This design was run with modified .lib files in place of the original ASAP7 PDK's. Gate delays, capacitances and power were changed (see the excerpt below), so these are not the results of the original ASAP7. The PDK's .lef, .gds and wire RC files are unchanged.

## config.mk

```make
export PLATFORM = asap7
export DESIGN_NAME = interrupt_sequencer
export DESIGN_NICKNAME = d
export VERILOG_FILES = /design/src/rtl/interrupt_sequencer.sv
export SDC_FILE = /design/constraint.sdc
export NUM_CORES = 1
export LEC_CHECK = 0
export BC_NLDM_LIB_FILES = /design/modified/asap7sc7p5t_AO_RVT_FF_nldm_211120.lib /design/modified/asap7sc7p5t_INVBUF_RVT_FF_nldm_220122.lib /design/modified/asap7sc7p5t_OA_RVT_FF_nldm_211120.lib /design/modified/asap7sc7p5t_SIMPLE_RVT_FF_nldm_211120.lib /design/modified/asap7sc7p5t_SEQ_RVT_FF_nldm_220123.lib
export BUFFER_PORTS_ARGS = -buffer_cell BUFx4_ASAP7_75t_R
export CAP_MARGIN = 20
export CELL_PAD_IN_SITES_DETAIL_PLACEMENT = 0
export CELL_PAD_IN_SITES_GLOBAL_PLACEMENT = 1
export CORE_MARGIN = 1
export CORE_UTILIZATION = 40
export CORNER = BC
export DETAILED_ROUTE_END_ITERATION = 10
export GPL_TIMING_DRIVEN = 0
export PLACE_DENSITY_LB_ADDON = 0.1
export SYNTH_ARGS = -nofsm -noshare
export SYNTH_HDL_FRONTEND = slang
export SYNTH_SLANG_ARGS = --single-unit
```

## constraint.sdc

```tcl
# times in ps, capacitances in fF
create_clock -name clk -period 530 [get_ports clk]
set_clock_uncertainty 10 [all_clocks]
set_input_delay 53 -clock clk [delete_from_list [all_inputs] [get_ports clk]]
set_output_delay 53 -clock clk [all_outputs]
set_load 0.5 [all_outputs]
```

## src/rtl/interrupt_sequencer.sv

```systemverilog
// 8259A-style interrupt acknowledge sequencer: priority resolve, ISR, EOI, rotation.
// Optional polled-mode read enabled by defining INT_SEQ_POLL_EN (adds poll_cmd).
module interrupt_sequencer #(
  parameter int NUM_IR         = 8,
  parameter int SPURIOUS_LEVEL = 7
) (
  input  logic              clk,
  input  logic              reset,
  input  logic [NUM_IR-1:0] irr,
  input  logic [NUM_IR-1:0] imr,
  input  logic [4:0]        vector_base,
  input  logic              aeoi,
  input  logic              auto_rotate,
  input  logic              inta_strobe,
  input  logic              eoi_cmd,
  input  logic              eoi_specific,
  input  logic [2:0]        eoi_level,
`ifdef INT_SEQ_POLL_EN
  input  logic              poll_cmd,
`endif
  output logic              int_out,
  output logic [NUM_IR-1:0] clear_irr,
  output logic [NUM_IR-1:0] isr,
  output logic [2:0]        priority_rotate,
  output logic [7:0]        data_out,
  output logic              data_out_en
);

  typedef enum logic [1:0] {
    IDLE = 2'd0,
    REQ  = 2'd1,
    ACK2 = 2'd2
  } state_e;

  state_e            state_q, state_d;
  logic [NUM_IR-1:0] isr_q, isr_d;
  logic [NUM_IR-1:0] clr_q, clr_d;
  logic [2:0]        rot_q, rot_d;
  logic [2:0]        lvl_q, lvl_d;
  logic              spur_q, spur_d;
  logic [7:0]        dout_q, dout_d;
  logic              den_q, den_d;

  logic [NUM_IR-1:0] isr_set, isr_clr;
  logic [3:0]        req_rank, isr_rank;
  logic [2:0]        cand_lvl, isr_lvl;
  logic              cand_vld;

  // Rank 0 is level rot+1; returns 8 when no bit is set.
  function automatic logic [3:0] top_rank(input logic [7:0] v,
                                          input logic [2:0] rot);
    logic [3:0] r;
    logic [2:0] lvl;
    r = 4'd8;
    for (int k = 7; k >= 0; k--) begin
      lvl = rot + 3'd1 + 3'(k);
      if (v[lvl]) r = 4'(k);
    end
    return r;
  endfunction

  always_comb begin
    req_rank = top_rank(irr & ~imr, rot_q);
    isr_rank = top_rank(isr_q, rot_q);
    cand_vld = (req_rank < isr_rank);
    cand_lvl = rot_q + 3'd1 + req_rank[2:0];
    isr_lvl  = rot_q + 3'd1 + isr_rank[2:0];
  end

  always_comb begin
    state_d = state_q;
    isr_set = '0;
    isr_clr = '0;
    rot_d   = rot_q;
    lvl_d   = lvl_q;
    spur_d  = spur_q;
    clr_d   = '0;
    dout_d  = dout_q;
    den_d   = 1'b0;

    if (eoi_cmd) begin
      if (eoi_specific) begin
        isr_clr[eoi_level] = 1'b1;
      end else if (isr_rank != 4'd8) begin
        isr_clr[isr_lvl] = 1'b1;
        if (auto_rotate) rot_d = isr_lvl;
      end
    end

    unique case (state_q)
      IDLE: begin
        if (cand_vld) state_d = REQ;
      end
      REQ: begin
        if (inta_strobe) begin
          state_d = ACK2;
          if (cand_vld) begin
            lvl_d             = cand_lvl;
            spur_d            = 1'b0;
            isr_set[cand_lvl] = 1'b1;
            clr_d[cand_lvl]   = 1'b1;
          end else begin
            lvl_d  = 3'(SPURIOUS_LEVEL);
            spur_d = 1'b1;
          end
        end
      end
      ACK2: begin
        if (inta_strobe) begin
          state_d = IDLE;
          dout_d  = {vector_base, lvl_q};
          den_d   = 1'b1;
          if (aeoi && !spur_q) begin
            isr_clr[lvl_q] = 1'b1;
            if (auto_rotate) rot_d = lvl_q;
          end
        end
      end
      default: state_d = IDLE;
    endcase

`ifdef INT_SEQ_POLL_EN
    // A poll read acts as a complete acknowledge in one step.
    if (poll_cmd && state_q != ACK2) begin
      state_d = IDLE;
      den_d   = 1'b1;
      if (cand_vld) begin
        dout_d            = {1'b1, 4'b0, cand_lvl};
        isr_set[cand_lvl] = 1'b1;
        clr_d[cand_lvl]   = 1'b1;
      end else begin
        dout_d = 8'h00;
      end
    end
`endif

    isr_d = (isr_q & ~isr_clr) | isr_set;
  end

  always_ff @(posedge clk) begin
    if (reset) begin
      state_q <= IDLE;
      isr_q   <= '0;
      clr_q   <= '0;
      rot_q   <= 3'd7;
      lvl_q   <= 3'd0;
      spur_q  <= 1'b0;
      dout_q  <= 8'h00;
      den_q   <= 1'b0;
    end else begin
      state_q <= state_d;
      isr_q   <= isr_d;
      clr_q   <= clr_d;
      rot_q   <= rot_d;
      lvl_q   <= lvl_d;
      spur_q  <= spur_d;
      dout_q  <= dout_d;
      den_q   <= den_d;
    end
  end

  assign int_out         = (state_q == REQ);
  assign clear_irr       = clr_q;
  assign isr             = isr_q;
  assign priority_rotate = rot_q;
  assign data_out        = dout_q;
  assign data_out_en     = den_q;

endmodule
```

## asap7_excerpts/config.mk

```make
# Excerpt of asap7/config.mk
# The design's config.mk overrides what is set with ?=.
export DONT_USE_CELLS          = *x1p*_ASAP7* *xp*_ASAP7*
export DONT_USE_CELLS          += SDF* ICG*
export PLACE_DENSITY ?= 0.60
export MIN_ROUTING_LAYER       ?= M2
export MIN_CLK_ROUTING_LAYER   ?= M4
export MAX_ROUTING_LAYER       ?= M7
```

## asap7_excerpts/tech.lef

```lef
# Excerpt of asap7/lef/asap7_tech_1x_201209.lef
LAYER M1
  TYPE ROUTING ;
  DIRECTION VERTICAL ;
  PITCH 0.036 ;
  WIDTH 0.018 ;
END M1
LAYER M2
  TYPE ROUTING ;
  DIRECTION HORIZONTAL ;
  WIDTH 0.018 ;
  PITCH 0.045 0.036 ;
END M2
LAYER M3
  TYPE ROUTING ;
  DIRECTION VERTICAL ;
  PITCH 0.036 ;
  WIDTH 0.018 ;
END M3
LAYER M4
  TYPE ROUTING ;
  DIRECTION HORIZONTAL ;
  PITCH 0.048 ;
  WIDTH 0.024 ;
END M4
LAYER M5
  TYPE ROUTING ;
  DIRECTION VERTICAL ;
  PITCH 0.048 ;
  WIDTH 0.024 ;
END M5
LAYER M6
  TYPE ROUTING ;
  DIRECTION HORIZONTAL ;
  PITCH 0.064 ;
  WIDTH 0.032 ;
END M6
LAYER M7
  TYPE ROUTING ;
  DIRECTION VERTICAL ;
  PITCH 0.064 ;
  WIDTH 0.032 ;
  TYPE ROUTING ;
  DIRECTION VERTICAL ;
END M7
# Excerpt of asap7/lef/asap7sc7p5t_28_R_1x_220121a.lef
SITE asap7sc7p5t
  CLASS CORE ;
  SIZE 0.054 BY 0.270 ;
END asap7sc7p5t
```

## asap7_excerpts/setRC.tcl

```tcl
# Excerpt of asap7/setRC.tcl
# Resistance in kohm and capacitance in fF, per um of wire. Final timing uses extracted values instead.
set_layer_rc -layer M2 -resistance 4.62311E-02 -capacitance 1.84542E-01
set_layer_rc -layer M3 -resistance 3.63251E-02 -capacitance 1.53955E-01
set_layer_rc -layer M4 -resistance 2.03083E-02 -capacitance 1.89434E-01
set_layer_rc -layer M5 -resistance 1.93005E-02 -capacitance 1.71593E-01
set_layer_rc -layer M6 -resistance 1.18619E-02 -capacitance 1.76146E-01
set_layer_rc -layer M7 -resistance 1.25311E-02 -capacitance 1.47030E-01
set_wire_rc -signal -resistance 3.23151E-02 -capacitance 1.73323E-01
set_wire_rc -clock -resistance 5.13971E-02 -capacitance 1.44549E-01
```

## asap7_excerpts/modified/cells.lib

```liberty
/* modified .lib: these are not the original PDK's values */
/* An excerpt, not the whole library; the values are the modified ones that the flow read. It holds,
   for a selection of cell families, the type with the most instances after synthesis of run 1. Some
   cells of the worst setup path after synthesis of run 1 are included. Delay tables are given for
   some arcs of that path, cut to the rows and columns near its slews and loads. Of an arc's
   conditions, only those that set its delay on the path are kept. Further tables are examples, with
   their first few index points only. Units and nominal conditions, the same in each file, are given
   once. Everything else is left out. */
/* /design/modified/asap7sc7p5t_AO_RVT_FF_nldm_211120.lib (modified) */
library (asap7sc7p5t_AO_RVT_FF_nldm_211120) {
  delay_model : table_lookup;
  capacitive_load_unit (1,ff);
  leakage_power_unit : "1pW";
  time_unit : "1ps";
  voltage_unit : "1V";
  nom_voltage : 0.77;
  lu_table_template (delay_template_7x7_x1) {
    variable_1 : input_net_transition;
    variable_2 : total_output_net_capacitance;
  }
  cell (AO21x1_ASAP7_75t_R) {
    area : 0.08748;
    leakage_power () {
      value : 49.2091;
    }
    pin (Y) {
      direction : output;
      function : "(A1 * A2) + (B)";
    }
    pin (A1) {
      direction : input;
      capacitance : 0.514607;
    }
    pin (A2) {
      direction : input;
      capacitance : 0.526364;
    }
    pin (B) {
      direction : input;
      capacitance : 0.526604;
    }
  }
  cell (AO32x1_ASAP7_75t_R) {
    area : 0.11664;
    pin (Y) {
      direction : output;
      function : "(A1 * A2 * A3) + (B1 * B2)";
      timing () {
        related_pin : "B1";
        timing_sense : positive_unate;
        timing_type : combinational;
        when : "(A1 * A2 * !A3 * B2)";
        cell_fall (delay_template_7x7_x1) {
          index_1 ("5, 10");
          index_2 ("0.72, 1.44");
          values ( \
            "12.8716, 14.4063", \
            "13.6936, 15.2448" \
          );
        }
      }
    }
    pin (A1) {
      direction : input;
      capacitance : 0.461424;
    }
    pin (A2) {
      direction : input;
      capacitance : 0.389882;
    }
    pin (A3) {
      direction : input;
      capacitance : 0.429482;
    }
    pin (B1) {
      direction : input;
      capacitance : 0.403304;
    }
    pin (B2) {
      direction : input;
      capacitance : 0.367764;
    }
  }
}
/* /design/modified/asap7sc7p5t_INVBUF_RVT_FF_nldm_220122.lib (modified) */
library (asap7sc7p5t_INVBUF_RVT_FF_nldm_211120) {
  lu_table_template (delay_template_7x7_x1) {
    variable_1 : input_net_transition;
    variable_2 : total_output_net_capacitance;
  }
  cell (BUFx2_ASAP7_75t_R) {
    area : 0.0729;
    leakage_power () {
      value : 44.3591;
    }
    pin (Y) {
      direction : output;
      function : "A";
    }
    pin (A) {
      direction : input;
      capacitance : 0.450093;
    }
  }
  cell (BUFx4f_ASAP7_75t_R) {
    area : 0.11664;
    pin (Y) {
      direction : output;
      function : "A";
      timing () {
        related_pin : "A";
        timing_sense : positive_unate;
        timing_type : combinational;
        cell_rise (delay_template_7x7_x1) {
          index_1 ("5, 10");
          index_2 ("5.76, 11.52");
          values ( \
            "9.83245, 12.5691", \
            "10.8346, 13.5913" \
          );
        }
      }
    }
    pin (A) {
      direction : input;
      capacitance : 0.850161;
    }
  }
  cell (INVx1_ASAP7_75t_R) {
    area : 0.04374;
    leakage_power () {
      value : 19.8959;
    }
    pin (Y) {
      direction : output;
      function : "!A";
      timing () {
        related_pin : "A";
        timing_sense : negative_unate;
        timing_type : combinational;
        cell_fall (delay_template_7x7_x1) {
          index_1 ("5, 10, 20");
          index_2 ("0.72, 1.44, 2.88");
          values ( \
            "2.58146, 3.50833, 5.35114", \
            "3.25074, 4.36519, 6.25334", \
            "4.09277, 5.58811, 7.8974" \
          );
        }
      }
    }
    pin (A) {
      direction : input;
      capacitance : 0.533298;
    }
  }
}
/* /design/modified/asap7sc7p5t_OA_RVT_FF_nldm_211120.lib (modified) */
library (asap7sc7p5t_OA_RVT_FF_nldm_211120) {
  lu_table_template (delay_template_7x7_x1) {
    variable_1 : input_net_transition;
    variable_2 : total_output_net_capacitance;
  }
  power_lut_template (power_template_7x7_x1) {
    variable_1 : input_transition_time;
    variable_2 : total_output_net_capacitance;
  }
  cell (OA211x2_ASAP7_75t_R) {
    area : 0.11664;
    leakage_power () {
      value : 51.6389;
    }
    pin (Y) {
      direction : output;
      function : "(A1 * B * C) + (A2 * B * C)";
      timing () {
        related_pin : "B";
        timing_sense : positive_unate;
        timing_type : combinational;
        when : "(A1 * A2 * C)";
        cell_fall (delay_template_7x7_x1) {
          index_1 ("5, 10");
          index_2 ("1.44, 2.88");
          values ( \
            "24.5481, 27.3118", \
            "26.0683, 28.8289" \
          );
        }
      }
      internal_power () {
        related_pin : "C";
        when : "(!A1 * A2 * B)";
        rise_power (power_template_7x7_x1) {
          index_1 ("5, 10");
          index_2 ("1.44, 2.88");
          values ( \
            "0.304757, 0.312724", \
            "0.301931, 0.309629" \
          );
        }
      }
    }
    pin (A1) {
      direction : input;
      capacitance : 0.395051;
    }
    pin (A2) {
      direction : input;
      capacitance : 0.416406;
    }
    pin (B) {
      direction : input;
      capacitance : 0.319022;
    }
    pin (C) {
      direction : input;
      capacitance : 0.326501;
    }
  }
}
/* /design/modified/asap7sc7p5t_SIMPLE_RVT_FF_nldm_211120.lib (modified) */
library (asap7sc7p5t_SIMPLE_RVT_FF_nldm_250407) {
  lu_table_template (delay_template_7x7) {
    variable_1 : input_net_transition;
    variable_2 : total_output_net_capacitance;
  }
  power_lut_template (power_template_7x7) {
    variable_1 : input_transition_time;
    variable_2 : total_output_net_capacitance;
  }
  cell (AND3x1_ASAP7_75t_R) {
    area : 0.08748;
    cell_leakage_power : 29.017;
    leakage_power () {
      value : 29.017;
    }
    pin (Y) {
      direction : output;
      function : "(A * B * C)";
      timing () {
        related_pin : "B";
        timing_sense : positive_unate;
        timing_type : combinational;
        cell_rise (delay_template_7x7) {
          index_1 ("5, 10");
          index_2 ("0.72, 1.44");
          values ( \
            "12.4116, 14.339", \
            "13.1118, 15.0335" \
          );
        }
      }
    }
    pin (A) {
      direction : input;
      capacitance : 0.450792;
    }
    pin (B) {
      direction : input;
      capacitance : 0.422588;
    }
    pin (C) {
      direction : input;
      capacitance : 0.445338;
    }
  }
  cell (FAx1_ASAP7_75t_R) {
    area : 0.20412;
    cell_leakage_power : 62.5349;
    leakage_power () {
      value : 62.5349;
    }
    pin (CON) {
      direction : output;
      function : "(!A * !B) + (!A * !CI) + (!B * !CI)";
    }
    pin (SN) {
      direction : output;
      function : "(A * B * !CI) + (A * !B * CI) + (!A * B * CI) + (!A * !B * !CI)";
      timing () {
        related_pin : "CI";
        timing_sense : non_unate;
        timing_type : combinational;
        cell_fall (delay_template_7x7) {
          index_1 ("5, 10");
          index_2 ("1.44, 2.88");
          values ( \
            "30.4309, 45.9257", \
            "31.668, 47.2163" \
          );
        }
      }
    }
    pin (A) {
      direction : input;
      capacitance : 1.65506;
    }
    pin (B) {
      direction : input;
      capacitance : 1.816;
    }
    pin (CI) {
      direction : input;
      capacitance : 1.33754;
    }
  }
  cell (NAND2x1_ASAP7_75t_R) {
    area : 0.08748;
    cell_leakage_power : 40.8928;
    leakage_power () {
      value : 40.8928;
    }
    pin (Y) {
      direction : output;
      function : "(!A) + (!B)";
      timing () {
        related_pin : "A";
        timing_sense : negative_unate;
        timing_type : combinational;
        cell_fall (delay_template_7x7) {
          index_1 ("10, 20");
          index_2 ("0.72, 1.44, 2.88");
          values ( \
            "5.80878, 7.29086, 9.93774", \
            "6.79189, 8.50149, 11.5227" \
          );
        }
      }
    }
    pin (A) {
      direction : input;
      capacitance : 1.10056;
    }
    pin (B) {
      direction : input;
      capacitance : 1.10216;
    }
  }
  cell (NOR2x1_ASAP7_75t_R) {
    area : 0.08748;
    cell_leakage_power : 20.6428;
    leakage_power () {
      value : 20.6428;
    }
    pin (Y) {
      direction : output;
      function : "(!A * !B)";
      timing () {
        related_pin : "B";
        timing_sense : negative_unate;
        timing_type : combinational;
        cell_rise (delay_template_7x7) {
          index_1 ("10, 20");
          index_2 ("0.72, 1.44");
          values ( \
            "5.07202, 6.50677", \
            "6.29194, 8.21272" \
          );
        }
      }
    }
    pin (A) {
      direction : input;
      capacitance : 0.806186;
    }
    pin (B) {
      direction : input;
      capacitance : 0.817101;
    }
  }
  cell (OR3x1_ASAP7_75t_R) {
    area : 0.08748;
    cell_leakage_power : 52.4208;
    leakage_power () {
      value : 52.4208;
    }
    pin (Y) {
      direction : output;
      function : "(A) + (B) + (C)";
      timing () {
        related_pin : "C";
        timing_sense : positive_unate;
        timing_type : combinational;
        cell_fall (delay_template_7x7) {
          index_1 ("5, 10");
          index_2 ("1.44, 2.88");
          values ( \
            "11.8271, 14.0845", \
            "12.2953, 14.5521" \
          );
        }
      }
      internal_power () {
        related_pin : "C";
        rise_power (power_template_7x7) {
          index_1 ("5, 10");
          index_2 ("0.72, 1.44");
          values ( \
            "0.513919, 0.530737", \
            "0.501125, 0.514498" \
          );
        }
      }
    }
    pin (A) {
      direction : input;
      capacitance : 0.509882;
    }
    pin (B) {
      direction : input;
      capacitance : 0.478286;
    }
    pin (C) {
      direction : input;
      capacitance : 0.504089;
    }
  }
  cell (XNOR2x2_ASAP7_75t_R) {
    area : 0.16038;
    cell_leakage_power : 120.405;
    leakage_power () {
      value : 120.405;
    }
    pin (Y) {
      direction : output;
      function : "(A * B) + (!A * !B)";
      timing () {
        related_pin : "A";
        timing_sense : non_unate;
        timing_type : combinational;
        cell_rise (delay_template_7x7) {
          index_1 ("5, 10, 20");
          index_2 ("1.44, 2.88, 5.76");
          values ( \
            "12.2338, 13.5716, 15.9734", \
            "12.9155, 14.2565, 16.6558", \
            "14.1086, 15.4479, 17.8534" \
          );
        }
      }
    }
    pin (A) {
      direction : input;
      capacitance : 0.887437;
    }
    pin (B) {
      direction : input;
      capacitance : 0.831759;
    }
  }
}
/* /design/modified/asap7sc7p5t_SEQ_RVT_FF_nldm_220123.lib (modified) */
library (asap7sc7p5t_SEQ_RVT_FF_nldm_220123) {
  lu_table_template (delay_template_7x7) {
    variable_1 : input_net_transition;
    variable_2 : total_output_net_capacitance;
  }
  power_lut_template (passive_power_template_7x1) {
    variable_1 : input_transition_time;
  }
  cell (DFFHQNx1_ASAP7_75t_R) {
    area : 0.2916;
    leakage_power () {
      value : 55.7583;
    }
    pin (QN) {
      direction : output;
      function : "IQN";
      timing () {
        related_pin : "CLK";
        timing_sense : non_unate;
        timing_type : rising_edge;
        cell_rise (delay_template_7x7) {
          index_1 ("5, 10, 20");
          index_2 ("0.72, 1.44");
          values ( \
            "21.9407, 24.106", \
            "22.9631, 25.1025", \
            "24.6296, 26.7963" \
          );
        }
      }
    }
    pin (CLK) {
      direction : input;
      capacitance : 0.433268;
      internal_power () {
        when : "(!D * !QN)";
        fall_power (passive_power_template_7x1) {
          index_1 ("5, 10, 20");
          values ( \
            "1.02921, 1.0209, 1.01351" \
          );
        }
      }
    }
    pin (D) {
      direction : input;
      capacitance : 0.51572;
    }
    ff (IQN,IQNN) {
      clocked_on : "CLK";
      next_state : "!D";
    }
  }
}
```

# results with the modified .lib
; ---- Word level (Yosys, flattened, before mapping)
; Cells that the tools add are included.
[totals]
register_bits = 34
latchBits = 0
ramBits = 0
romBits = 0
inputBits = 31
out_inout_bits = 29
wordCells = 139
mem_count = 0
[op_classes]
n_addsub = 10
multipliers = 0
n_div = 0
order_cmp = 17
eq_ne = 6
shifts = 0
mux = 80
n_bitwise = 7
reduce_logical = 11
[op_table]
columns = cell, count
row1 = $mux W8, 9
row2 = $mux W4, 16
row3 = $bmux W1 S3, 16
row4 = $lt A3 B4 Y1 const B, 12
row5 = $mux W3, 9
row6 = $mux W1, 22
row7 = $and A8 B8 Y8, 2
row8 = $not A8 Y8, 2
row9 = $or A8 B8 Y8, 2
row10 = $add A3 B3 Y3 const B, 4
row11 = $demux W1 S3, 4
row12 = $ge A3 B1 Y1 const B, 4
row13 = $add A3 B1 Y3 const B, 2
row14 = $add A3 B2 Y3 const B, 2
row15 = $add A3 B3 Y3, 2
row16 = $mux W2, 3
row17 = $ne A2 B2 Y1 const B, 3
row18 = $pmux W2 S3, 1
row19 = $logic_and A1 B1 Y1, 5
row20 = $lt A4 B4 Y1, 1
row21 = $ne A4 B4 Y1 const B, 1
row22 = $reduce_and A2 Y1, 2
row23 = $reduce_and A3 Y1, 1
row24 = $eq A2 B1 Y1 const B, 1
row25 = 5 further kinds, 5

; ---- Logic depth before layout (Yosys ltp)
; Gate-level depths: netlist of run 1.
[logic_depth]
ltp_word = 27
depth_mapped = 16
ltp_nobuf = 14

; ---- Worst setup path after synthesis of run 1
; No wires, ideal clock.
[synth_timing]
path_type = flip-flop to flip-flop
start = register rot_q[1], in the netlist priority_rotate[1]
end = register isr_q[2], in the netlist isr[2]
setup_ps = 2.6
arrival_ps = 228.7
t_required_ps = 517.4
slack_ps = 288.7
path_stages_with_launch = 17
path_buffers = 3
synth_period_minus_slack_ps = 241.3
path_cell_list = DFFHQNx1 BUFx6f BUFx4f NAND2x1 OA211x2 OR3x1 AND2x2 AO221x1 AO22x1 NOR2x1 FAx1 INVx1 AND3x1 AND3x1 INVx1 AO32x1 BUFx2
[synth_between]
elab_chain_len = 27
elab_cells_between_ends = 83
classes_between = add/sub (10) / order compare (5) / eq/ne (1) / mux (61) / bitwise (4) / reduce/logical (2)
[synth_lines]
columns = item, line_no
row1 = "start, declared", 38  ; logic [2:0] rot_q, rot_d;
row2 = "start signal, assigned", 154  ; rot_q <= rot_d;
row3 = $add A3 B1 Y3 *, "56, 66, 67"
row4 = $add A3 B3 Y3, 56  ; lvl = rot + 3'd1 + 3'(k);
row5 = $bmux W1 S3, 57  ; if (v[lvl]) r = 4'(k);
row6 = $mux W1 (implied by the code), 57
row7 = $mux W4 (8 in series), 57
row8 = $add A3 B3 Y3, 67  ; isr_lvl = rot_q + 3'd1 + isr_rank[2:0];
row9 = $lt A3 B4 Y1 (implied by the code) or $ge A3 B1 Y1 (tied branches), 85  ; isr_clr[isr_lvl] = 1'b1;
row10 = $logic_and A1 B1 Y1 (implied by the code), 85
row11 = [... 4 more ...], --
row12 = $mux W8, 81  ; if (eoi_cmd) begin
row13 = $or A8 B8 Y8 (no line), --
row14 = $mux W8, 113  ; if (aeoi && !spur_q) begin
row15 = $mux W8, 109  ; if (inta_strobe) begin
row16 = $mux W8, 90  ; unique case (state_q)
row17 = $not A8 Y8, 137  ; isr_d = (isr_q & ~isr_clr) | isr_set;
row18 = $and A8 B8 Y8, 137
row19 = $or A8 B8 Y8 *, 137
row20 = "end signal, assigned", 152  ; isr_q <= isr_d;
row21 = "end, declared", 36  ; logic [NUM_IR-1:0] isr_q, isr_d;
; Every way passes the cells marked *; elsewhere a longest branch is shown, timed or not. The select of a mux whose other input is x is not followed.
; A chain may end at the register's enable or synchronous reset.

; ---- Final worst setup path of run 1
; Ends and elaborated chain as after synthesis.

; ---- The excerpt's cells in the synthesized netlist of run 1
[synth_cell_usage]
columns = lib_cell, count, total_area_um2
row1 = INVx1, 61, 2.668
row2 = OR3x1, 41, 3.587
row3 = DFFHQNx1, 34, 9.914
row4 = AND3x1, 32, 2.799
row5 = OA211x2, 28, 3.266
row6 = BUFx2, 25, 1.822
row7 = NAND2x1, 22, 1.925
row8 = XNOR2x2, 12, 1.925
row9 = AO21x1, 11, 0.962
row10 = NOR2x1, 10, 0.875
row11 = AO32x1, 3, 0.350
row12 = FAx1, 2, 0.408
row13 = BUFx4f, 1, 0.117
row14 = other types (28), 133, 15.863
row15 = total, 415, 46.481

; ---- Slew, load and delay along the worst setup path after synthesis of run 1
; No wires, ideal clock.
[synth_path_start]
path_type = flip-flop to flip-flop
launch_clock_arrival_ps = 0.0
[synth_arcs]
columns = lib_cell, pins, edge_in_out, input_slew_ps, load_cap_fF, cell_delay_ps, out_arrival_ps
row1 = DFFHQNx1, CLK to QN, rise to rise, 0.0, 1.04, 21.9, 21.9
row2 = BUFx6f, A to Y, rise to rise, 9.6, 6.69, 9.9, 31.8
row3 = BUFx4f, A to Y, rise to rise, 6.7, 8.82, 11.6, 43.4
row4 = NAND2x1, A to Y, rise to fall, 10.9, 0.63, 5.7, 49.1
row5 = OA211x2, B to Y, fall to fall, 7.0, 1.01, 24.3, 73.5
row6 = OR3x1, C to Y, fall to fall, 9.8, 1.71, 12.7, 86.2
row7 = AND2x2, A to Y, fall to fall, 7.1, 0.41, 10.3, 96.4
row8 = AO221x1, A2 to Y, fall to fall, 3.6, 0.39, 12.4, 108.8
row9 = AO22x1, B2 to Y, fall to fall, 4.5, 2.46, 14.0, 122.8
row10 = NOR2x1, B to Y, fall to rise, 10.3, 1.34, 6.3, 129.2
row11 = FAx1, CI to SN, rise to fall, 8.4, 2.51, 42.8, 171.9
row12 = INVx1, A to Y, fall to rise, 35.9, 1.89, 9.0, 181.0
row13 = AND3x1, A to Y, rise to rise, 11.1, 0.85, 13.3, 194.3
row14 = AND3x1, B to Y, rise to rise, 7.3, 0.53, 12.2, 206.6
row15 = INVx1, A to Y, rise to fall, 5.9, 0.40, 2.3, 208.8
row16 = AO32x1, B1 to Y, fall to fall, 2.3, 0.45, 11.8, 220.7
row17 = BUFx2, A to Y, fall to fall, 4.7, 0.51, 8.0, 228.7
[synth_path_end]
arrival_ps = 228.7
t_required_ps = 517.4
slack_ps = 288.7

# results with the modified .lib
==> results of run 1 <==
==> cells in the mapped netlist, drive strengths merged (3+ instances only) <==
master  instances  area share [%]
INV            62             5.9
OR3            41             7.7
AND3           34             6.9
DFFHQN         34              21
BUF            31             5.7
AND2           30             6.0
OA211          28             7.0
NAND2          23             4.5
AND4           22             4.8
AO21           13             2.5
OR4            13             2.9
XNOR2          12             4.1
NOR2           10             1.9
AOI21           9             2.3
AND5            7             2.1
OR2             7             1.3
OA21            5             1.1
AOI211          4             1.5
AOI221          4             1.8
AOI22           4             1.3
AO221           3            0.94
AO22            3            0.85
AO32            3            0.75
==> routing by layer <==
layer	vias up	track usage, %	share of wire (%)	wire (um)
M1	1598	-	-	-
M7	-	0	0	0
M4	46	1.846	7.3	80
M6	0	0	0	0
M3	209	17.74	51	560
M5	0	2.307	3.0	33
M2	2015	17.13	39	422
==> worst max path at each step <==
stage                        from  endpoint  slack [ps]  cells past startpoint
6_report       priority_rotate[1]    isr[2]         258                     16
5_1_grt        priority_rotate[1]    isr[2]         251                     16
4_1_cts        priority_rotate[1]    isr[2]         261                     16
3_5_place_dp               irr[6]    isr[7]         262                     14
3_3_place_gp   priority_rotate[0]    isr[2]         263                     15
2_1_floorplan  priority_rotate[1]    isr[2]         289                     16
==> cells in the final DEF (no fill, tap or decap), types with 2 or more instances in the layout <==
cell type,n
AND2x2,27
AOI21x1,9
AO221x1,3
INVx1,61
FAx1,2
AO22x1,3
OR2x2,7
OR3x1,41
OR4x1,13
AO33x2,2
NAND2x1,22
OA211x2,28
AND3x1,32
BUFx4f,2
XNOR2x2,12
AOI22x1,4
AO21x1,11
AND5x1,6
AND2x4,3
AOI211x1,4
AND4x1,22
OA21x2,5
AND3x4,2
AO21x2,2
AO32x1,3
BUFx6f,5
NOR2x1,10
AOI221x1,4
BUFx2,26
DFFHQNx1,34
BUFx4,63
XOR2x2,2
==> cell families after synthesis <==
family,count (synthesis)
AO/OA/AOI/OAI,82
XOR/XNOR,14
adder cells (fa/ha/maj),2
buffers and inverters,93
flip-flops,34
AND/OR/NAND/NOR,190
==> flip-flops by register name (all words and copies together) (netlist names) <==
name             flops
priority_rotate      3
spur_q               1
lvl_q                3
data_out_en          1
data_out             8
isr                  8
clear_irr            8
state_q              2
==> worst max-delay path, stage by stage, from the launching register on <==
cell and delay, ps:
DFFHQNx1 24, BUFx6f 10, BUFx4f 12, NAND2x1 7
OA211x2 25, OR3x1 13, AND2x2 11, AO221x1 13
AO22x1 16, NOR2x1 7, FAx1 53, INVx1 12
AND3x1 15, AND3x1 13, INVx1 2, AO32x1 12
BUFx2 8
==> layout make-up <==
class / instances / area, sq um
Fill cell: 692 / 57.71
Multi-Input combinational cell: 288 / 31.17
Sequential cell: 34 / 9.914
Timing Repair Buffer: 58 / 5.919
Inverter: 62 / 2.726
Buffer: 31 / 2.668
Tap cell: 78 / 2.274
Clock buffer: 7 / 0.6998
Clock inverter: 1 / 0.07290
==> per-stage QoR <==
step                      util [%]  instances  cell area, sq um
after floorplan                  -        415             46.48
after detailed placement     48.32        551             54.68
after global placement       48.32        551             54.68
after global routing         49.00        559             55.45
final                        49.00        559             55.45
after CTS                    49.00        559             55.45
==> metrics.txt, run 1 <==
# TYPE chip_impl_metric gauge
chip_impl_info{name="outcome",value="finished, final reports clean"} 1
chip_impl_metric{name="final_max_slew_viol_count",unit=""} 0
chip_impl_metric{name="final.setup.worst_slack",unit="ps"} 258.3
chip_impl_metric{name="die_height",unit="um"} 12.78
chip_impl_info{name="synth_comb_area_leader",value="simple AND/OR/NAND/NOR gates"} 1
chip_impl_metric{name="tightest_slew",unit="ps"} 64.45
chip_impl_info{name="critPathCaptureType",value="register"} 1
chip_impl_metric{name="syn-instance-count",unit=""} 415
chip_impl_metric{name="max_cap_viol_count",unit=""} 0
chip_impl_metric{name="drt-pass1-iter-count",unit=""} 4
chip_impl_metric{name="ant_nets",unit=""} 0
chip_impl_info{name="worst_hold_path_class",value="reg -> reg"} 1
chip_impl_metric{name="htreeDepth",unit=""} 2
chip_impl_metric{name="num_vias",unit=""} 3868
chip_impl_metric{name="hpwl",unit="um"} 888.8
chip_impl_metric{name="syn-mean-instance-area",unit="sq um"} 0.1120
chip_impl_metric{name="required",unit="ps"} 543
chip_impl_metric{name="setup_viol_count_final",unit=""} 0
chip_impl_metric{name="initial_utilization",unit="%"} 41.08
chip_impl_metric{name="ys_warn_count",unit=""} 1
chip_impl_metric{name="slew_headroom",unit="%"} 79.86
chip_impl_metric{name="synthDistinctLibCells",unit=""} 41
chip_impl_metric{name="drt-vias-per-instance",unit=""} 6.919
chip_impl_info{name="holdCritStartpoint",value="lvl_q[1]"} 1
chip_impl_metric{name="grt_pass1_vias",unit=""} 3741
chip_impl_metric{name="wl",unit="um"} 1096
chip_impl_metric{name="worstHoldPathCells",unit=""} 1
chip_impl_metric{name="share_of_cells_above_drive_strength_1",unit="%"} 40.12
chip_impl_metric{name="globalplace.congestion",unit=""} 0.5346
chip_impl_info{name="critical_path.startpoint_type",value="register"} 1
chip_impl_metric{name="cts-buffers-inserted",unit=""} 5
chip_impl_metric{name="final_net_count",unit=""} 513
chip_impl_info{name="worstReg2RegStart",value="priority_rotate[1]"} 1
chip_impl_info{name="r2r-end",value="isr[2]"} 1
chip_impl_metric{name="core_region_area",unit="sq um"} 113.2
chip_impl_metric{name="drt_drc_violations_left",unit=""} 0
chip_impl_metric{name="grt_first_pass_wirelength",unit="um"} 1710
chip_impl_metric{name="holdBufCountCts",unit=""} 0
chip_impl_metric{name="reg2regPathDepth",unit=""} 16
chip_impl_metric{name="synth_sequential_area_ratio",unit="%"} 21.33
chip_impl_metric{name="synth_async_sr_flop_share",unit="%"} 0
chip_impl_metric{name="worst_skew_pair.late_latency",unit="ps"} 26
chip_impl_metric{name="layout_worst_path_cycle_share",unit="%"} 51.26
chip_impl_metric{name="post_cts_resized",unit=""} 0
chip_impl_metric{name="maximum_number_of_pins_on_one_net_before_global_route_repair",unit=""} 11
chip_impl_metric{name="buffer_ports.inserted",unit=""} 58
chip_impl_metric{name="full_die_area",unit="sq um"} 163.3
chip_impl_metric{name="std_cell_rows",unit=""} 39
chip_impl_metric{name="die_w",unit="um"} 12.78
chip_impl_metric{name="nets_in_the_synthesized_netlist",unit=""} 448
chip_impl_metric{name="cts.clk_slew.worst_paths",unit="ps"} 10
chip_impl_metric{name="place_ws",unit="ps"} 262.4
chip_impl_metric{name="clock_sinks",unit=""} 34
chip_impl_metric{name="synth_simple_gate_area_share",unit="%"} 39.05
chip_impl_metric{name="timing_hold_violations_final",unit=""} 0
chip_impl_metric{name="post_synth_fa_ha_maj_area_fraction",unit="%"} 0.8783
chip_impl_metric{name="cp_data_arrival_time",unit="ps"} 284
chip_impl_info{name="yosys_most_used_dff",value="DFFHQNx1"} 1
chip_impl_metric{name="synth_xor_area_share",unit="%"} 4.831
chip_impl_metric{name="postSynthRegisterBits",unit=""} 34
chip_impl_metric{name="timing.reg2reg.setup_slack",unit="ps"} 258
chip_impl_info{name="grt_setup_unrepaired",value="no"} 1
chip_impl_metric{name="synth-compound-area-share",unit="%"} 22.30
chip_impl_metric{name="synthToLayoutAreaGrowth",unit="%"} 19.29
chip_impl_metric{name="mappedNetlistArea",unit="sq um"} 46.48
chip_impl_metric{name="number_of_post_cts_setup_repair_buffers",unit=""} 0
chip_impl_info{name="cts.root.buffer_cell",value="BUFx4"} 1
chip_impl_metric{name="fmax",unit="MHz"} 3681
chip_impl_info{name="timing.hold.worst_endpoint",value="lvl_q[1]"} 1
chip_impl_metric{name="detail_route.wl_per_cell",unit="um"} 1.961
chip_impl_metric{name="overflow",unit=""} 0
chip_impl_metric{name="drt-initial-drc-count",unit=""} 99
chip_impl_metric{name="io_pins",unit=""} 60
chip_impl_metric{name="insertedDiodeCount",unit=""} 0
chip_impl_info{name="clock_tree_from_tritoncts",value="done"} 1
chip_impl_info{name="timing.setup.critical_path_class",value="reg -> reg"} 1
chip_impl_metric{name="finalSetupTns",unit="ps"} 0
chip_impl_metric{name="worst-path-max-fanout",unit=""} 10
chip_impl_metric{name="finalCriticalPeriod",unit="ps"} 271.7
chip_impl_metric{name="fin_worst_hold_slack",unit="ps"} 19.10
chip_impl_metric{name="groute.usage.overall",unit="%"} 8.086
chip_impl_metric{name="cts-root-to-sink-buffers",unit=""} 2
Power of run 1 is not shown: default switching activity piles up to over one toggle a cycle in this logic, so the estimate is an artifact.
==> inputs of run 2 (changes only) <==
--- a/config.mk
+++ b/config.mk
@@ -5,6 +5,7 @@
 export SDC_FILE = /design/constraint.sdc
 export NUM_CORES = 1
 export LEC_CHECK = 0
+export ABC_AREA = 1
 export BC_NLDM_LIB_FILES = /design/modified/asap7sc7p5t_AO_RVT_FF_nldm_211120.lib /design/modified/asap7sc7p5t_INVBUF_RVT_FF_nldm_220122.lib /design/modified/asap7sc7p5t_OA_RVT_FF_nldm_211120.lib /design/modified/asap7sc7p5t_SIMPLE_RVT_FF_nldm_211120.lib /design/modified/asap7sc7p5t_SEQ_RVT_FF_nldm_220123.lib
 export BUFFER_PORTS_ARGS = -buffer_cell BUFx4_ASAP7_75t_R
 export CAP_MARGIN = 20
==> constraint.sdc (replaced) <==
# times in ps, capacitances in fF
create_clock -name clk -period 240 [get_ports clk]
set_clock_uncertainty 10 [all_clocks]
set_input_delay 24 -clock clk [delete_from_list [all_inputs] [get_ports clk]]
set_output_delay 24 -clock clk [all_outputs]
set_load 0.5 [all_outputs]
# results with the modified .lib
==> run 2 against run 1 <==
  * Routed wire length down 5.1%
  * Setup slack got worse by 240 ps
  * Core utilization decreased by 0.48 points
  * Global-route usage down 0.55 points
  * Count of clock-buffer cells in the layout is the same
  * Non-clock buffer count fell by 17
  * Hold slack worse by 13 ps
  * Maximum frequency increased by 20%
  * Cell count is 11% higher
  * Sequential cell count is the same
  * Via count fell by 4.0%
  * Sequential share of layout area is 1.3 points lower
==> metrics.txt, run 2 <==
# TYPE chip_impl_metric gauge
chip_impl_metric{name="drt_drc_violations_left",unit=""} 0
chip_impl_info{name="timing.setup.critical_path_class",value="reg -> reg"} 1
chip_impl_metric{name="die_w",unit="um"} 13.18
chip_impl_metric{name="layout.cell_area.non_filler",unit="sq um"} 59.75
chip_impl_metric{name="timing_hold_violations_final",unit=""} 0
chip_impl_metric{name="core_region_area",unit="sq um"} 123.1
chip_impl_info{name="most_frequent_standard_cell_in_the_layout_excluding_fill_and_tap_cells",value="INVx1"} 1
chip_impl_metric{name="htreeDepth",unit=""} 2
chip_impl_metric{name="syn-instance-count",unit=""} 475
chip_impl_metric{name="num_vias",unit=""} 3713
chip_impl_info{name="critical_path.slowest_cell",value="FAx1"} 1
chip_impl_metric{name="final_net_count",unit=""} 573
chip_impl_info{name="holdCritStartpoint",value="vector_base[0]"} 1
chip_impl_metric{name="wl",unit="um"} 1040
chip_impl_info{name="path_common_cell",value="AOI21x1"} 1
chip_impl_metric{name="drt-m2-wl",unit="um"} 394
chip_impl_metric{name="final.setup.worst_slack",unit="ps"} 13.69
chip_impl_metric{name="initial_utilization",unit="%"} 40.60
chip_impl_metric{name="finish.cell_count_without_fillers",unit=""} 623
chip_impl_info{name="clock_tree_from_tritoncts",value="done"} 1
chip_impl_metric{name="dpl.cell_count",unit=""} 614
chip_impl_metric{name="worst-path-max-fanout",unit=""} 10
chip_impl_info{name="synth_area_leaders",value="AOI21x1 20%, DFFHQNx1 20%, NOR2x1 13%, INVx1 9.9%, OR3x1 4.0%"} 1
chip_impl_metric{name="drt-initial-drc-count",unit=""} 39
chip_impl_metric{name="fmax",unit="MHz"} 4419
chip_impl_metric{name="io_pins",unit=""} 60
chip_impl_metric{name="setup_viol_count_final",unit=""} 0
chip_impl_metric{name="share_of_the_synthesized_area_in_the_top_cell_type",unit="%"} 20.06
chip_impl_metric{name="worstHoldPathCells",unit=""} 2
chip_impl_metric{name="postSynthRegisterBits",unit=""} 34
chip_impl_metric{name="nets_in_the_synthesized_netlist",unit=""} 508
chip_impl_info{name="yosys_most_used_dff",value="DFFHQNx1"} 1
chip_impl_info{name="cts.root.buffer_cell",value="BUFx4"} 1
chip_impl_metric{name="synthToLayoutAreaGrowth",unit="%"} 19.51
chip_impl_metric{name="detail_route.wl_per_cell",unit="um"} 1.669
chip_impl_metric{name="wl_m4",unit="um"} 46
chip_impl_info{name="critical_path.startpoint_type",value="register"} 1
chip_impl_metric{name="cts-root-to-sink-buffers",unit=""} 2
chip_impl_metric{name="grt_pass1_vias",unit=""} 3532
chip_impl_metric{name="maximum_number_of_pins_on_one_net_before_global_route_repair",unit=""} 13
chip_impl_metric{name="overflow",unit=""} 0
chip_impl_metric{name="max_cap_viol_count",unit=""} 0
chip_impl_info{name="outcome",value="finished, final reports clean"} 1
chip_impl_metric{name="required",unit="ps"} 251
chip_impl_metric{name="hpwl",unit="um"} 893
chip_impl_metric{name="worst_skew_pair.late_latency",unit="ps"} 26
chip_impl_metric{name="clock_sinks",unit=""} 34
chip_impl_info{name="most-common-layout-cells",value="113 x INVx1, 86 x AOI21x1, 76 x NOR2x1"} 1
chip_impl_metric{name="drt-pass1-iter-count",unit=""} 2
chip_impl_metric{name="die_height",unit="um"} 13.18
chip_impl_metric{name="dpl_cell_area",unit="sq um"} 58.20
chip_impl_metric{name="synth_sequential_area_ratio",unit="%"} 19.83
chip_impl_metric{name="ys_warn_count",unit=""} 1
chip_impl_metric{name="fill_cells",unit=""} 740
chip_impl_metric{name="timing.reg2reg.setup_slack",unit="ps"} 14
chip_impl_metric{name="globalplace.congestion",unit=""} 0.5131
chip_impl_info{name="timing.hold.worst_endpoint",value="data_out[3]"} 1
chip_impl_metric{name="mappedNetlistArea",unit="sq um"} 50.00
chip_impl_metric{name="slew_headroom",unit="%"} 85.40
chip_impl_metric{name="finalCriticalPeriod",unit="ps"} 226.3
chip_impl_metric{name="cts-buffers-inserted",unit=""} 5
chip_impl_metric{name="holdBufCountCts",unit=""} 0
chip_impl_metric{name="grt_first_pass_wirelength",unit="um"} 1690
chip_impl_metric{name="share_of_cells_above_drive_strength_1",unit="%"} 27.17
chip_impl_info{name="worst_hold_path_class",value="in -> reg"} 1
chip_impl_info{name="yosysMostFrequentCell",value="INVx1"} 1
chip_impl_metric{name="multi_input_area",unit="sq um"} 32.48
chip_impl_info{name="grt_setup_unrepaired",value="no"} 1
chip_impl_metric{name="synthDistinctLibCells",unit=""} 33
chip_impl_metric{name="layout_worst_path_cycle_share",unit="%"} 94.30
chip_impl_metric{name="ff_latch_area",unit="sq um"} 9.914
chip_impl_metric{name="insertedDiodeCount",unit=""} 0
chip_impl_metric{name="full_die_area",unit="sq um"} 173.7
chip_impl_metric{name="cts.clk_slew.worst_paths",unit="ps"} 11
chip_impl_info{name="synth_area_leader_cell",value="AOI21x1"} 1
chip_impl_metric{name="tightest_slew",unit="ps"} 46.72
chip_impl_metric{name="syn-mean-instance-area",unit="sq um"} 0.1053
chip_impl_metric{name="cp_data_arrival_time",unit="ps"} 237
chip_impl_info{name="crit_path_cell_trace",value="BUFx6f > NOR2x1 > XOR2x2 > INVx3 > NOR3x1 > AOI21x1 > OAI21x1 > AOI21x1 > OR3x1 > INVx1 > FAx1 > INVx1 > NOR2x1 > AOI21x1 > INVx1 > AOI21x1 > NOR2x1 > INVx2"} 1
chip_impl_info{name="critPathCaptureType",value="register"} 1
chip_impl_metric{name="groute.usage.overall",unit="%"} 7.536
chip_impl_info{name="worstReg2RegStart",value="priority_rotate[1]"} 1
chip_impl_info{name="r2r-end",value="isr[0]"} 1
chip_impl_info{name="most_common_library_cells_after_synthesis",value="113 x INVx1, 86 x AOI21x1, 76 x NOR2x1"} 1
chip_impl_metric{name="drt-vias-per-instance",unit=""} 5.960
chip_impl_metric{name="wl_m3",unit="um"} 566
chip_impl_metric{name="std_cell_rows",unit=""} 41
chip_impl_metric{name="synth_async_sr_flop_share",unit="%"} 0
chip_impl_metric{name="final_max_slew_viol_count",unit=""} 0
chip_impl_metric{name="ant_nets",unit=""} 0
chip_impl_metric{name="place_ws",unit="ps"} -5.997
chip_impl_metric{name="reg2regPathDepth",unit=""} 18
chip_impl_metric{name="highest_cell_delay_on_the_worst_timing_path",unit="ps"} 41
chip_impl_metric{name="buffer_ports.inserted",unit=""} 57
## run 2: cell types whose count changed in the layout (fill, tap and decap cells not counted), sizes merged, moves of 20 or more
cell | before | now
INV | 63 | 131
OA211 | 28 | 1
AOI21 | 9 | 86
AND2 | 30 | 10
NOR2 | 10 | 87
AND3 | 34 | 11
## run 2: cell type report
class	instances	share of cell area, %
sequential	34	16.59
inverter	130	10.05
buffer	14	2.660
clock inverter	1	0.1220
clock buffer	7	2.318
timing repair buffer	58	9.883
multi-input combinational	297	54.37
tap	82	4.002
## run 2: cell families after synthesis
logic type,count (synthesis),synth area share [%]
AND/OR/NAND/NOR,164,32.66
buffers and inverters,144,15.19
AO/OA/AOI/OAI,120,27.91
flip-flops,34,19.83
XOR/XNOR,11,3.587
adder cells (fa/ha/maj),2,0.8166
## run 2: metrics by stage
stage	setup TNS [ps]	hold slack, ps	utilization, %
2_1_floorplan	0	15.52	-
3_3_place_gp	-41.24	16.89	47.27
3_5_place_dp	-24.65	17.81	47.27
4_1_cts	0	5.023	48.52
5_1_grt	0	3.998	48.52
6_report	0	5.608	48.52
## run 2: worst max-delay path: cells and delay by family (launching register included)
family                     cells  cell delay [ps]
xor gates and xnor gates       1               20
DFF                            1               31
AOI/OAI and AO/OA              5               34
and+or+nand+nor                5               40
buffers and inverters          6               40
adders and majority gates      1               41
## run 2: timing repair
item	in CTS	in global routing
endpoints found under the setup margin	8	0
hold endpoints to repair	0	0
setup buffers	1	0
resized for setup	0	0
## run 2: worst max-delay path by stage
stage | from | cells past startpoint | slack [ps] | end
final | priority_rotate[1] | 18 | 14 | isr[0]
after global routing | priority_rotate[1] | 18 | 0.3 | isr[1]
after CTS | priority_rotate[1] | 18 | 11 | isr[0]
after detailed placement | priority_rotate[0] | 21 | -6 | isr[7]
after global placement | priority_rotate[0] | 21 | -8 | isr[6]
after floorplan | priority_rotate[0] | 19 | 29 | isr[1]
## run 2: metal layers
layer | vias up | GRT usage [%] | share of wire, %
M7 | - | 0 | 0
M1 | 1609 | - | -
M3 | 107 | 17.20 | 54
M5 | 0 | 2.273 | 3.1
M2 | 1956 | 15.25 | 38
M6 | 0 | 0 | 0
M4 | 41 | 1.582 | 4.4
Power of run 2 is left out for the same reason.
==> inputs of run 3 (changes only) <==
==> constraint.sdc (replaced) <==
# times in ps, capacitances in fF
create_clock -name clk -period 280 [get_ports clk]
set_clock_uncertainty 10 [all_clocks]
set_input_delay 28 -clock clk [delete_from_list [all_inputs] [get_ports clk]]
set_output_delay 28 -clock clk [all_outputs]
set_load 0.5 [all_outputs]
# results with the modified .lib
==> run 3 against run 2 <==
  * First-iteration DRC count up 23%
  * Core utilization down 0.071 points
  * Highest routed layer unchanged
  * Sequential cell count unchanged
  * Largest cell class unchanged
  * Hold slack better by 3.7 ps
  * Non-clock buffer count down 1
==> metrics.txt, run 3 (synthesis results as in run 2) <==
# TYPE chip_impl_metric gauge
chip_impl_metric{name="drt_drc_violations_left",unit=""} 0
chip_impl_metric{name="grt_first_pass_wirelength",unit="um"} 1690
chip_impl_metric{name="ff_latch_area",unit="sq um"} 9.914
chip_impl_metric{name="drt-vias-per-instance",unit=""} 5.947
chip_impl_metric{name="multi_input_area",unit="sq um"} 32.48
chip_impl_metric{name="hpwl",unit="um"} 893
chip_impl_info{name="cts.root.buffer_cell",value="BUFx4"} 1
chip_impl_metric{name="die_height",unit="um"} 13.18
chip_impl_info{name="clock_tree_from_tritoncts",value="done"} 1
chip_impl_metric{name="std_cell_rows",unit=""} 41
chip_impl_info{name="r2r-end",value="isr[3]"} 1
chip_impl_metric{name="ant_nets",unit=""} 0
chip_impl_metric{name="timing_hold_violations_final",unit=""} 0
chip_impl_info{name="timing.setup.critical_path_class",value="reg -> reg"} 1
chip_impl_info{name="grt_setup_unrepaired",value="no"} 1
chip_impl_metric{name="globalplace.congestion",unit=""} 0.5131
chip_impl_metric{name="maximum_number_of_pins_on_one_net_before_global_route_repair",unit=""} 13
chip_impl_metric{name="drt-pass1-iter-count",unit=""} 2
chip_impl_metric{name="drt-initial-drc-count",unit=""} 48
chip_impl_metric{name="grt_pass1_vias",unit=""} 3524
chip_impl_metric{name="finish.cell_count_without_fillers",unit=""} 622
chip_impl_metric{name="holdBufCountCts",unit=""} 0
chip_impl_metric{name="layout_worst_path_cycle_share",unit="%"} 86.40
chip_impl_metric{name="finalCriticalPeriod",unit="ps"} 241.9
chip_impl_metric{name="detail_route.wl_per_cell",unit="um"} 1.672
chip_impl_metric{name="reg2regPathDepth",unit=""} 19
chip_impl_metric{name="buffer_ports.inserted",unit=""} 57
chip_impl_metric{name="core_region_area",unit="sq um"} 123.1
chip_impl_metric{name="worst-path-max-fanout",unit=""} 10
chip_impl_metric{name="worst_skew_pair.late_latency",unit="ps"} 26
chip_impl_info{name="timing.hold.worst_endpoint",value="data_out[7]"} 1
chip_impl_metric{name="required",unit="ps"} 292
chip_impl_metric{name="cts-buffers-inserted",unit=""} 5
chip_impl_metric{name="max_cap_viol_count",unit=""} 0
chip_impl_metric{name="htreeDepth",unit=""} 2
chip_impl_metric{name="finalSetupTns",unit="ps"} 0
chip_impl_metric{name="fill_cells",unit=""} 739
chip_impl_metric{name="die_w",unit="um"} 13.18
chip_impl_metric{name="full_die_area",unit="sq um"} 173.7
chip_impl_metric{name="worstHoldPathCells",unit=""} 2
chip_impl_metric{name="groute.usage.overall",unit="%"} 7.536
chip_impl_metric{name="tightest_slew",unit="ps"} 73.15
chip_impl_info{name="critical_path.startpoint_type",value="register"} 1
chip_impl_metric{name="share_of_cells_above_drive_strength_1",unit="%"} 27.04
chip_impl_metric{name="overflow",unit=""} 0
chip_impl_metric{name="final_max_slew_viol_count",unit=""} 0
chip_impl_metric{name="setup_viol_count_final",unit=""} 0
chip_impl_info{name="most_frequent_standard_cell_in_the_layout_excluding_fill_and_tap_cells",value="INVx1"} 1
chip_impl_metric{name="timing.reg2reg.setup_slack",unit="ps"} 38
chip_impl_metric{name="slew_headroom",unit="%"} 77.14
chip_impl_info{name="critPathCaptureType",value="register"} 1
chip_impl_info{name="most-common-layout-cells",value="113 x INVx1, 86 x AOI21x1, 76 x NOR2x1"} 1
chip_impl_metric{name="clock_sinks",unit=""} 34
chip_impl_metric{name="synthToLayoutAreaGrowth",unit="%"} 19.33
chip_impl_metric{name="utilization",unit="%"} 48.45
chip_impl_metric{name="dpl.cell_count",unit=""} 614
chip_impl_metric{name="wl",unit="um"} 1040
chip_impl_metric{name="cts-root-to-sink-buffers",unit=""} 2
chip_impl_metric{name="post_cts_resized",unit=""} 0
chip_impl_metric{name="fmax",unit="MHz"} 4134
chip_impl_metric{name="number_of_post_cts_setup_repair_buffers",unit=""} 0
chip_impl_metric{name="cts.clk_slew.worst_paths",unit="ps"} 10
chip_impl_metric{name="initial_utilization",unit="%"} 40.60
chip_impl_info{name="holdCritStartpoint",value="vector_base[4]"} 1
chip_impl_metric{name="insertedDiodeCount",unit=""} 0
chip_impl_metric{name="cp_data_arrival_time",unit="ps"} 254
chip_impl_info{name="worstReg2RegStart",value="priority_rotate[0]"} 1
chip_impl_info{name="worst_hold_path_class",value="in -> reg"} 1
chip_impl_metric{name="num_vias",unit=""} 3699
chip_impl_metric{name="io_pins",unit=""} 60
chip_impl_metric{name="final_net_count",unit=""} 572
chip_impl_info{name="outcome",value="finished, final reports clean"} 1
run 3: cell types whose count changed in the layout (fill, tap and decap cells not counted):
cell / delta
BUFx3: -1
run 3: stage by stage:
stage / worst slack, ps / cell area (sq um) / hold slack (ps)
3_5_place_dp: 34.00 / 58.20 / 17.81
5_1_grt: 22.62 / 59.66 / 7.998
6_report: 38.08 / 59.66 / 9.347
2_1_floorplan: 69.03 / 49.99 / 15.52
4_1_cts: 33.81 / 59.66 / 9.023
3_3_place_gp: 32.30 / 58.20 / 16.89
run 3: area by class of cell:
| class | instances | share of cell area (%) |
|---|---|---|
| inverter | 130 | 10.07 |
| timing repair buffer | 57 | 9.751 |
| multi-input combinational | 297 | 54.45 |
| tap | 82 | 4.008 |
| sequential | 34 | 16.62 |
| clock inverter | 1 | 0.1222 |
| clock buffer | 7 | 2.322 |
| buffer | 14 | 2.664 |
run 3: critical path: stages, from the launching register on:
cell and delay (ps):
DFFHQNx1 23, BUFx6f 11, BUFx3 14, AOI21x1 6
INVx1 5, AOI21x1 5, INVx1 5, AOI21x1 5
NOR2x1 8, AOI21x1 7, OAI21x1 7, AOI21x1 6
NOR2x1 7, AND2x2 13, FAx1 53, NOR2x1 15
NAND2x1 14, NOR3x1 11, NOR2x1 6, INVx2 2
run 3: worst max path at each step:
stage | depth (start not counted) | start | to | slack [ps]
after floorplan | 19 | priority_rotate[0] | isr[1] | 69
after global placement | 21 | priority_rotate[0] | isr[6] | 32
after detailed placement | 21 | priority_rotate[0] | isr[7] | 34
after CTS | 19 | priority_rotate[0] | isr[3] | 34
after global routing | 21 | priority_rotate[0] | isr[1] | 23
final | 19 | priority_rotate[0] | isr[3] | 38
run 3: metal layers:
layer	wire [um]	GRT usage, %
M4	43	1.582
M2	399	15.25
M6	0	0
M7	0	0
M3	564	17.20
M5	32	2.273
Power of run 3 is left out for the same reason.
